File: src/rtl/mem_port_arbiter_pkg.sv
// rtl/mem_port_arbiter_pkg.sv - shared state encodings and port indices for the memory port arbiter
package mem_port_arbiter_pkg;

  typedef enum logic [1:0] {
    IDLE = 2'd0,
    GNT0 = 2'd1,
    GNT1 = 2'd2
  } arb_state_t;

  localparam logic PORT_CORE = 1'b0;
  localparam logic PORT_LOAD = 1'b1;

endpackage

File: src/rtl/mem_port_arbiter_arb_rr_pick.sv
// rtl/mem_port_arbiter_arb_rr_pick.sv - two-way round-robin choice; sel=1 picks the loader port
module arb_rr_pick (
  input  logic req0,
  input  logic req1,
  input  logic last_gnt,
  output logic valid,
  output logic sel
);

  assign valid = req0 | req1;
  assign sel   = (req0 & req1) ? ~last_gnt : req1;

endmodule

File: src/rtl/mem_port_arbiter.sv
// rtl/mem_port_arbiter.sv - core/loader arbiter for the unified memory; ARB_STATS_EN adds grant/conflict counters
module mem_port_arbiter
  import mem_port_arbiter_pkg::*;
#(
  parameter int ADDR_W    = 32,
  parameter int DATA_W    = 32,
  parameter int MAX_BURST = 4
) (
  input  logic              clk,
  input  logic              reset,
  input  logic              p0_req,
  input  logic              p0_we,
  input  logic [ADDR_W-1:0] p0_addr,
  input  logic [DATA_W-1:0] p0_wdata,
  output logic              p0_gnt,
  output logic              p0_rvalid,
  output logic [DATA_W-1:0] p0_rdata,
  output logic              p0_stall,
  input  logic              p1_req,
  input  logic              p1_we,
  input  logic [ADDR_W-1:0] p1_addr,
  input  logic [DATA_W-1:0] p1_wdata,
  output logic              p1_gnt,
  output logic              p1_rvalid,
  output logic [DATA_W-1:0] p1_rdata,
  output logic              mem_we,
  output logic [ADDR_W-1:0] mem_addr,
  output logic [DATA_W-1:0] mem_wdata,
  input  logic [DATA_W-1:0] mem_rdata
`ifdef ARB_STATS_EN
  ,
  output logic [31:0]       stat_gnt0,
  output logic [31:0]       stat_gnt1,
  output logic [31:0]       stat_conflict
`endif
);

  localparam int CNT_W = (MAX_BURST > 1) ? $clog2(MAX_BURST) : 1;
  localparam logic [CNT_W-1:0] BEAT_LAST = CNT_W'(MAX_BURST - 1);

  arb_state_t        state, next_state;
  logic [CNT_W-1:0]  beat_cnt;
  logic              last_gnt;
  logic              pick_last, pick_valid, pick_sel;
  logic              at_limit, beat, rd0, rd1;
  logic [ADDR_W-1:0] addr_hold;
  logic [DATA_W-1:0] wdata_hold;

  // While a port holds the grant it counts as the most recent winner, so a
  // burst-limit switch always hands over to the other port.
  always_comb begin
    pick_last = last_gnt;
    if (state == GNT0) pick_last = PORT_CORE;
    if (state == GNT1) pick_last = PORT_LOAD;
  end

  arb_rr_pick u_pick (
    .req0     (p0_req),
    .req1     (p1_req),
    .last_gnt (pick_last),
    .valid    (pick_valid),
    .sel      (pick_sel)
  );

  assign at_limit = (beat_cnt == BEAT_LAST);

  always_comb begin
    next_state = state;
    case (state)
      IDLE: if (pick_valid) next_state = pick_sel ? GNT1 : GNT0;
      GNT0: if (!p0_req || (at_limit && p1_req))
              next_state = pick_valid ? (pick_sel ? GNT1 : GNT0) : IDLE;
      GNT1: if (!p1_req || (at_limit && p0_req))
              next_state = pick_valid ? (pick_sel ? GNT1 : GNT0) : IDLE;
      default: next_state = IDLE;
    endcase
  end

  always_comb begin
    mem_we    = 1'b0;
    mem_addr  = addr_hold;
    mem_wdata = wdata_hold;
    if (state == GNT0) begin
      mem_we    = p0_we & p0_req;
      mem_addr  = p0_addr;
      mem_wdata = p0_wdata;
    end else if (state == GNT1) begin
      mem_we    = p1_we & p1_req;
      mem_addr  = p1_addr;
      mem_wdata = p1_wdata;
    end
  end

  assign p0_gnt   = (state == GNT0);
  assign p1_gnt   = (state == GNT1);
  assign p0_stall = p0_req & ~p0_gnt;
  assign beat     = (p0_gnt & p0_req) | (p1_gnt & p1_req);
  assign rd0      = p0_gnt & p0_req & ~p0_we;
  assign rd1      = p1_gnt & p1_req & ~p1_we;

  always_ff @(posedge clk or negedge reset) begin
    if (!reset) begin
      state      <= IDLE;
      beat_cnt   <= '0;
      last_gnt   <= PORT_LOAD;
      addr_hold  <= '0;
      wdata_hold <= '0;
      p0_rvalid  <= 1'b0;
      p1_rvalid  <= 1'b0;
      p0_rdata   <= '0;
      p1_rdata   <= '0;
    end else begin
      state      <= next_state;
      addr_hold  <= mem_addr;
      wdata_hold <= mem_wdata;
      // Saturating at the limit lets a long solo hold yield as soon as contention starts.
      if (next_state != state)
        beat_cnt <= '0;
      else if (beat && !at_limit)
        beat_cnt <= beat_cnt + CNT_W'(1);
      if (p0_gnt) last_gnt <= PORT_CORE;
      if (p1_gnt) last_gnt <= PORT_LOAD;
      p0_rvalid <= rd0;
      p1_rvalid <= rd1;
      if (rd0) p0_rdata <= mem_rdata;
      if (rd1) p1_rdata <= mem_rdata;
    end
  end

`ifdef ARB_STATS_EN
  always_ff @(posedge clk or negedge reset) begin
    if (!reset) begin
      stat_gnt0     <= '0;
      stat_gnt1     <= '0;
      stat_conflict <= '0;
    end else begin
      if (p0_gnt && p0_req && stat_gnt0 != 32'hFFFF_FFFF) stat_gnt0 <= stat_gnt0 + 32'd1;
      if (p1_gnt && p1_req && stat_gnt1 != 32'hFFFF_FFFF) stat_gnt1 <= stat_gnt1 + 32'd1;
      if (p0_req && p1_req && stat_conflict != 32'hFFFF_FFFF)
        stat_conflict <= stat_conflict + 32'd1;
    end
  end
`endif

endmodule

File: config.mk
export PLATFORM = asap7
export DESIGN_NAME = mem_port_arbiter
export DESIGN_NICKNAME = d
export VERILOG_FILES = /design/src/rtl/mem_port_arbiter_pkg.sv /design/src/rtl/mem_port_arbiter_arb_rr_pick.sv /design/src/rtl/mem_port_arbiter.sv
export SDC_FILE = /design/constraint.sdc
export NUM_CORES = 1
export LEC_CHECK = 0
export ABC_AREA = 1
export BUFFER_PORTS_ARGS = -buffer_cell BUFx2_ASAP7_75t_R
export CORE_ASPECT_RATIO = 0.5
export CORE_MARGIN = 1
export CORE_UTILIZATION = 50
export CORNER = TC
export CTS_CLUSTER_SIZE = 30
export DETAILED_ROUTE_END_ITERATION = 6
export PLACE_DENSITY = 0.79
export REMOVE_ABC_BUFFERS = 1
export SETUP_SLACK_MARGIN = 15.0
export SLEW_MARGIN = 0
export SYNTH_ARGS = -nofsm -noshare
export SYNTH_HDL_FRONTEND = slang
export SYNTH_SLANG_ARGS = --single-unit
File: constraint.sdc
# times in ps, capacitances in fF
create_clock -name clk -period 270 [get_ports clk]
set_input_delay 40.5 -clock clk [delete_from_list [all_inputs] [get_ports clk]]
set_output_delay 40.5 -clock clk [all_outputs]
set_load 2 [all_outputs]
==> flow_summary.json, run 1 <==
{
  "diodes": 0,
  "ys_top_cells_by_area": "DFFASRHQNx1, AO221x1, NOR2x1",
  "cts_sinks": 135,
  "final_cells": 1332,
  "min_period_ps": 351,
  "hold_viol": 0,
  "yosys.area_share.simple": 0.146,
  "first_global_vias": 8526,
  "wl_um": 2660,
  "cp_max_fo": 33,
  "rsz0062_at_grt": "yes",
  "grt.m4_usage": 0.0403,
  "grt_util_m3": 0.270,
  "viasPerCell": 6.54,
  "overflow": 0,
  "drc": 0,
  "fmax_mhz": 2850,
  "insertion_delay_ps": 81,
  "start_util": 0.510,
  "holdWs_ps": 3.79,
  "htreeDepth": 4,
  "ir_drop_mv": 8.81,
  "syn_inst": 613,
  "avgSynthCellArea_um2": 0.151,
  "core_area_um2": 182,
  "die_x_um": 21.3,
  "finalClockSkew_ps": 4.24,
  "grt_max_degree": 43,
  "synth_compound_area_frac": 0.184,
  "placed_cells": 1108,
  "grt_pass1_wl_um": 4060,
  "final_nets": 1416,
  "crit_path_start_kind": "flop",
  "place_ws_ps": -6.60,
  "final-max-slew-violation-count": 0,
  "finalSetupViolations": 100,
  "violations": "setup timing",
  "yosys.area_share.xor_xnor": 0,
  "power.density_mw_per_mm2": 26900,
  "synthAdderAreaFrac": 0,
  "die-area_um2": 247,
  "hp-class": "primary input to flop",
  "wl_per_cell_um": 2.00,
  "synth_top_cell_area_share": 0.552,
  "cts_root_buffer": "BUFx4",
  "drive_gt1_frac": 0.472,
  "status": "finished with violations",
  "syn-cell-area_um2": 92.7,
  "crit_type": "flop to output port",
  "power_uw": 3880,
  "fin_crit_sh": 1.30,
  "grt_usage": 0.126,
  "dr.pass1.iters": 6,
  "postLayoutCoreUtil": 0.794,
  "synth_seq_area_share": 0.552,
  "tightest_slew_ps": 162,
  "end_kind": "output port",
  "cts_max_path_buffers": 2,
  "slew_headroom": 0.493,
  "worstPathRequired_ps": 230,
  "clkTransAtPathRegs_ps": 16,
  "die-height_um": 11.6,
  "num_vias": 8711,
  "drv_cap": 0,
  "numCtsBuffers": 17,
  "std_cell_rows": 35,
  "area_growth_syn_to_layout_pct": 55.7,
  "cts_tree": "built",
  "p_leak_uw": 0.106,
  "post_synth_num_cell_types": 25,
  "postRouteAntennaNets": 0,
  "cp_data_arrival_time_ps": 311,
  "ys_seq_elements": 135,
  "dr.first_iter.drc_count": 316,
  "synth_top_cell_by_area": "DFFASRHQNx1",
  "fin_ws_ps": -81.3,
  "place_hpwl_um": 1710,
  "port_buffers": 299,
  "top_usage_layer": "M3",
  "synth_comb_area_leader": "compound AO/OA/AOI/OAI gates",
  "synth_warnings": 1,
  "io_pins": 300,
  "grtUsagem2": 0.251,
  "routabilityCongestion": 0.579
}
## through the flow
stage | setup TNS, ps | instance area [µm²]
after floorplan | -66443 | 93.9
after CTS | -5141 | 141
final | -5352 | 144
after global placement | -8.06 | 122
after global routing | -6277 | 144
after detailed placement | -237 | 122
## path summary, 6_finish.rpt
kind,from,end,slack (ps),cells past startpoint
max,state[1],mem_addr[18],-81,5
min,p0_wdata[28],wdata_hold[28],4,3
max reg2reg,state[1],p0_rdata[21],-11,9
min reg2reg,last_gnt,last_gnt,75,3
max in group asynchronous,reset,wdata_hold[30],159,5
min in group asynchronous,reset,last_gnt,10,4
## power breakdown
part | total (µW) | switching (µW) | internal [µW]
registers | 1180 | 165 | 1020
clock network | 554 | 249 | 305
logic | 2140 | 1000 | 1130
total | 3880 | 1420 | 2460
## final cells by class
class	instances	area, µm²
Sequential cell	135	51.2
Timing Repair Buffer	527	43.5
Fill cell	784	37.4
Multi-Input combinational cell	294	30.7
Inverter	140	6.23
Tie cell	135	5.90
Clock buffer	20	3.79
Tap cell	70	2.04
Clock inverter	11	0.919
## cells in the mapped netlist
cell	number
AND2x4	1
AOI21x1	6
TIEHIx1	1
INVx3	1
DFFASRHQNx1	135
BUFx3	11
INVx4	1
OAI21x1	6
NOR2x2	4
BUFx6f	2
BUFx12f	6
AND3x1	64
NAND2x1	5
OA21x2	1
INVx1	136
BUFx4f	2
BUFx2	22
AO32x1	1
INVx2	2
AO21x1	46
NOR2x1	71
NAND2x2	2
AO221x1	64
AO21x2	20
AND2x2	3
## cell usage in the layout (no fill, tap or decap)
cell type / count
AND3x1: 64
NAND2x1: 5
INVx5: 2
NOR2x2: 6
OA21x2: 1
INVx1: 136
AOI21x1: 6
AO21x1: 45
BUFx5: 1
TIEHIx1: 135
AO32x1: 1
NOR2x1: 69
BUFx3: 73
BUFx8: 2
INVx4: 2
AND2x2: 3
BUFx10: 16
OAI21x1: 6
NAND2x2: 2
INVx3: 8
INVx6: 1
INVx2: 2
AO221x1: 64
BUFx6f: 20
AO21x2: 21
AND2x6: 1
BUFx12f: 12
DFFASRHQNx1: 135
BUFx16f: 1
BUFx2: 420
BUFx4: 2
## sequential cells by signal, indices dropped and copies added, names as in the netlist
name / count
last_gnt: 1
p0_rvalid: 1
addr_hold: 32
p1_rdata: 32
p1_rvalid: 1
state: 2
beat_cnt: 2
p0_rdata: 32
wdata_hold: 32
## critical path, cell delays in order (launching register included)
cell	delay (ps)
DFFASRHQNx1	68
INVx3	23
BUFx5	41
AND3x1	36
AO221x1	24
BUFx2	24
## cells by family (layout without fill, tap and decap cells)
family / Yosys count / after routing
buffers and inverters: 183 / 698
and+or+nand+nor: 150 / 150
AOI/OAI and AO/OA: 144 / 144
DFF: 135 / 135
other: 1 / 135
## per-layer routing
layer	share of wire	routed length, µm
M7	0	0
M3	0.50	1330
M4	0.12	327
M6	0	0
M2	0.30	794
M5	0.080	214
## repair_timing
action                     in CTS  in global routing
gates cloned                    3                  6
setup buffers                   7                 10
hold endpoints to repair      147                  2
setup endpoints to repair     131                134
pin swaps                       3                  9
hold buffers                  170                  2
resized for setup              72                 33
Power figures use the tool's default switching activity.
==> inputs of run 2 (changes only) <==
--- a/config.mk
+++ b/config.mk
@@ -7,13 +7,15 @@
 export LEC_CHECK = 0
 export ABC_AREA = 1
 export BUFFER_PORTS_ARGS = -buffer_cell BUFx2_ASAP7_75t_R
+export CELL_PAD_IN_SITES_DETAIL_PLACEMENT = 2
+export CELL_PAD_IN_SITES_GLOBAL_PLACEMENT = 2
 export CORE_ASPECT_RATIO = 0.5
 export CORE_MARGIN = 1
-export CORE_UTILIZATION = 50
+export CORE_UTILIZATION = 31
 export CORNER = TC
 export CTS_CLUSTER_SIZE = 30
 export DETAILED_ROUTE_END_ITERATION = 6
-export PLACE_DENSITY = 0.79
+export PLACE_DENSITY = 0.78
 export REMOVE_ABC_BUFFERS = 1
 export SETUP_SLACK_MARGIN = 15.0
 export SLEW_MARGIN = 0
==> flow_summary.json, run 2 (synthesis gave the netlist of run 1 again) <==
{
  "violations": "setup timing",
  "io_pins": 300,
  "power.density_mw_per_mm2": 28500,
  "cts_sinks": 135,
  "hp-class": "primary input to flop",
  "holdWs_ps": 1.44,
  "ir_drop_mv": 7.78,
  "dr.pass1.iters": 4,
  "rsz0062_at_grt": "yes",
  "final_cell_mix": "BUFx2, INVx1, DFFASRHQNx1, TIEHIx1, BUFx3",
  "die_x_um": 26.4,
  "cts_root_buffer": "BUFx8",
  "die-area_um2": 376,
  "routabilityCongestion": 0.584,
  "crit_type": "flop to output port",
  "dr.first_iter.drc_count": 219,
  "end_kind": "output port",
  "postLayoutCoreUtil": 0.504,
  "final_common_cell": "BUFx2",
  "htreeDepth": 4,
  "fmax_mhz": 2820,
  "multiInputGateArea_um2": 31.5,
  "fin_ws_ps": -84.3,
  "first_global_vias": 8797,
  "drv_cap": 0,
  "postRouteAntennaNets": 0,
  "fin_crit_sh": 1.31,
  "power_uw": 4160,
  "overflow": 0,
  "cp_data_arrival_time_ps": 314,
  "area_growth_syn_to_layout_pct": 57.9,
  "cts_tree": "built",
  "drive_gt1_frac": 0.459,
  "port_buffers": 299,
  "core_area_um2": 290,
  "diodes": 0,
  "place_hpwl_um": 2170,
  "grt_max_degree": 45,
  "nFillCells": 1957,
  "status": "finished with violations",
  "start_util": 0.320,
  "finalSetupViolations": 108,
  "crit_path_start_kind": "flop",
  "insertion_delay_ps": 77,
  "min_period_ps": 354,
  "tightest_slew_ps": 129,
  "finalClockSkew_ps": 5.66,
  "regToRegStartpoint": "state[1]",
  "place_ws_ps": -12.7,
  "p_leak_uw": 0.114,
  "grt_pass1_wl_um": 4810,
  "register_area_um2": 51.2,
  "cts_max_path_buffers": 2,
  "std_cell_rows": 44,
  "drc": 0,
  "final-max-slew-violation-count": 0,
  "die-height_um": 14.2,
  "worstPathRequired_ps": 230,
  "wl_um": 3400,
  "viasPerCell": 6.66,
  "slew_headroom": 0.598,
  "hold_viol": 0,
  "cp_max_fo": 23,
  "clkTransAtPathRegs_ps": 12,
  "numCtsBuffers": 17,
  "final_nets": 1359,
  "cp-startpoint": "state[1]",
  "hp-start": "mem_rdata[26]",
  "wl_per_cell_um": 2.62,
  "num_vias": 8614,
  "grt_usage": 0.104
}
[run 2: what timing repair did]
| item | 4_1_cts | 5_1_grt |
|---|---|---|
| hold buffers | 86 | 8 |
| endpoints found under the hold margin | 151 | 11 |
| gates resized for setup | 107 | 62 |
| endpoints found under the setup margin | 127 | 142 |
| cloned | 6 | 11 |
| setup buffers | 6 | 18 |
| pin swaps | 5 | 38 |
[run 2: critical path, cell delays in order, from the launching register on]
cell and delay (ps):
DFFASRHQNx1 68, INVx3 23, NAND2x2 13, INVx2 13, NOR2x2 20, BUFx12f 27
AO221x1 40, BUFx3 24
[run 2: power by group]
part | switching, µW | internal, µW | leakage, µW
Combinational | 1030 | 1110 | 0.0788
Clock | 276 | 558 | 0.0114
Sequential | 173 | 1020 | 0.0233
[run 2: path summary, 6_finish.rpt]
path / end / slack, ps / cells after the start
max in group asynchronous: addr_hold[23] / 155 / 4
min in group asynchronous: p1_rdata[24] / 14 / 3
setup reg to reg: p0_rdata[21] / -42 / 11
hold / removal: p0_rdata[26] / 1 / 3
setup / recovery: mem_addr[1] / -84 / 7
hold reg to reg: wdata_hold[30] / 73 / 2
[run 2: per-stage QoR]
step | setup TNS, ps | instances | area [µm²]
2_1_floorplan | -66443 | 704 | 93.9
3_3_place_gp | -57.8 | 1132 | 123
3_5_place_dp | -218 | 1132 | 123
4_1_cts | -5722 | 1262 | 140
5_1_grt | -7856 | 1294 | 146
6_report | -6453 | 1294 | 146
[run 2: metal layers]
layer,global-route usage,routed length [µm],part of all wire
M7,0,0,0
M6,0,0,0
M5,0.0626,334,0.098
M4,0.0239,208,0.061
M3,0.229,1740,0.51
M2,0.191,1110,0.33
[run 2: cell type report]
class                      count  share of cell area
tie                          135              0.0404
sequential                   135               0.350
clock inverter                 4             0.00209
inverter                     140              0.0427
timing repair buffer         470               0.283
multi-input combinational    294               0.215
clock buffer                  28              0.0493
tap                           88              0.0175
==> inputs of run 3 (changes only) <==
--- a/config.mk
+++ b/config.mk
@@ -11,11 +11,12 @@
 export CELL_PAD_IN_SITES_GLOBAL_PLACEMENT = 2
 export CORE_ASPECT_RATIO = 0.5
 export CORE_MARGIN = 1
-export CORE_UTILIZATION = 31
+export CORE_UTILIZATION = 28
 export CORNER = TC
+export CTS_CLUSTER_DIAMETER = 25
 export CTS_CLUSTER_SIZE = 30
 export DETAILED_ROUTE_END_ITERATION = 6
-export PLACE_DENSITY = 0.78
+export PLACE_DENSITY = 0.75
 export REMOVE_ABC_BUFFERS = 1
 export SETUP_SLACK_MARGIN = 15.0
 export SLEW_MARGIN = 0
==> constraint.sdc (replaced) <==
# times in ps, capacitances in fF
create_clock -name clk -period 290 [get_ports clk]
set_input_delay 43.5 -clock clk [delete_from_list [all_inputs] [get_ports clk]]
set_output_delay 43.5 -clock clk [all_outputs]
set_load 2 [all_outputs]
==> flow_summary.json, run 3 (synthesis gave the netlist of run 1 again) <==
{
  "status": "finished with violations",
  "violations": "setup timing",
  "htreeDepth": 4,
  "drc": 0,
  "grt_pass1_wl_um": 5050,
  "wl_per_cell_um": 2.72,
  "slew_headroom": 0.638,
  "hp-start": "mem_rdata[30]",
  "finish.instance_area_um2": 147,
  "place_hpwl_um": 2310,
  "fin_crit_sh": 1.24,
  "die-area_um2": 412,
  "routabilityCongestion": 0.599,
  "final_nets": 1361,
  "die_x_um": 27.7,
  "dr.pass1.iters": 4,
  "drv_cap": 0,
  "final-max-slew-violation-count": 0,
  "place_ws_ps": -14.5,
  "first_global_vias": 8657,
  "tightest_slew_ps": 116,
  "place_area_um2": 123,
  "numCtsBuffers": 17,
  "cts_tree": "built",
  "drive_gt1_frac": 0.447,
  "diodes": 0,
  "clkTransAtPathRegs_ps": 13,
  "hold_viol": 0,
  "final_cells": 1325,
  "nFillCells": 2114,
  "grt_max_degree": 46,
  "cts_max_path_buffers": 2,
  "power.density_mw_per_mm2": 26500,
  "insertion_delay_ps": 76,
  "overflow": 0,
  "min_period_ps": 359,
  "area_growth_syn_to_layout_pct": 58.5,
  "die-height_um": 14.9,
  "regToRegStartpoint": "state[1]",
  "ir_drop_mv": 5.92,
  "wl_um": 3610,
  "cts_sinks": 135,
  "p_leak_uw": 0.114,
  "num_vias": 8768,
  "crit_type": "flop to output port",
  "fmax_mhz": 2780,
  "final_common_cell": "BUFx2",
  "dr.first_iter.drc_count": 243,
  "hp-class": "primary input to flop",
  "finalClockSkew_ps": 5.07,
  "crit_path_start_kind": "flop",
  "rsz0062_at_grt": "yes",
  "r2r_cells": 12,
  "final_cell_mix": "BUFx2, INVx1, DFFASRHQNx1, TIEHIx1, BUFx3",
  "grt_usage": 0.0997,
  "hold_path_end": "p1_rdata[30]",
  "postRouteAntennaNets": 0,
  "holdWs_ps": 2.99,
  "cts_root_buffer": "BUFx8",
  "fin_ws_ps": -69.4,
  "core_area_um2": 325,
  "io_pins": 300,
  "finalSetupViolations": 100,
  "port_buffers": 299,
  "timing.rr.end": "p0_rdata[22]",
  "placed_cells": 1154,
  "worstPathRequired_ps": 247,
  "cp_max_fo": 6,
  "viasPerCell": 6.62,
  "start_util": 0.285,
  "end_kind": "output port",
  "min_path_cells": 3,
  "reg2reg_slack_ps": -36,
  "cp_data_arrival_time_ps": 316,
  "std_cell_rows": 47
}
[run 3: cell count changes in the layout (fill, tap and decap cells not counted), sizes merged]
| cell | before | now |
|---|---|---|
| BUF | 498 | 497 |
| INV | 144 | 146 |
[run 3: area by class of cell]
type	count	area (µm²)	area share
clock buffers	25	6.46	0.0440
clock inverters	6	0.467	0.00318
inverters	140	6.24	0.0425
multi-input cells	294	30.6	0.208
flip-flops and latches	135	51.2	0.348
well taps	118	3.44	0.0234
tie cells	135	5.90	0.0402
repair buffers	472	42.6	0.290
[run 3: layer usage]
metal | track usage | routed length [µm] | part of all wire
M7 | 0 | 0 | 0
M4 | 0.0244 | 246 | 0.068
M6 | 0 | 0 | 0
M3 | 0.218 | 1880 | 0.52
M2 | 0.182 | 1150 | 0.32
M5 | 0.0611 | 335 | 0.093
[run 3: how the worst max path moves through the flow]
stage	from	end	slack, ps	depth (start not counted)
2_1_floorplan	state[0]	mem_addr[0]	-403	3
3_3_place_gp	state[0]	mem_addr[25]	-6	4
3_5_place_dp	state[0]	mem_wdata[24]	-15	4
4_1_cts	state[1]	mem_wdata[9]	-69	7
5_1_grt	state[1]	mem_addr[13]	-83	7
6_report	state[1]	mem_addr[13]	-69	7
[run 3: where the power goes]
group	leakage (µW)	switching, µW	internal (µW)	total (µW)
Sequential	0.0233	150	951	1100
Combinational	0.0806	988	1070	2060
Clock	0.0105	257	469	727
[run 3: per-stage QoR]
| stage | util | power [µW] | TNS [ps] |
|---|---|---|---|
| floorplan | - | 2080 | -62587 |
| global placement | 0.377 | 2750 | -195 |
| detailed placement | 0.377 | 2770 | -513 |
| CTS | 0.437 | 3750 | -4770 |
| global route | 0.451 | 4010 | -6626 |
| finish | 0.451 | 3890 | -5322 |
[run 3: critical path: stages, from the launching register on]
cell	delay, ps
DFFASRHQNx1	68
INVx3	21
NAND2x2	14
INVx3	12
NOR2x2	22
BUFx4	40
AO221x1	35
BUFx2	25
[run 3: what timing repair did]
action,in CTS,in global routing
pin swaps,11,19
endpoints found under the hold margin,148,2
hold buffers,80,1
cloned,13,12
setup buffers,19,19
gates resized for setup,96,58
setup endpoints to repair,142,135
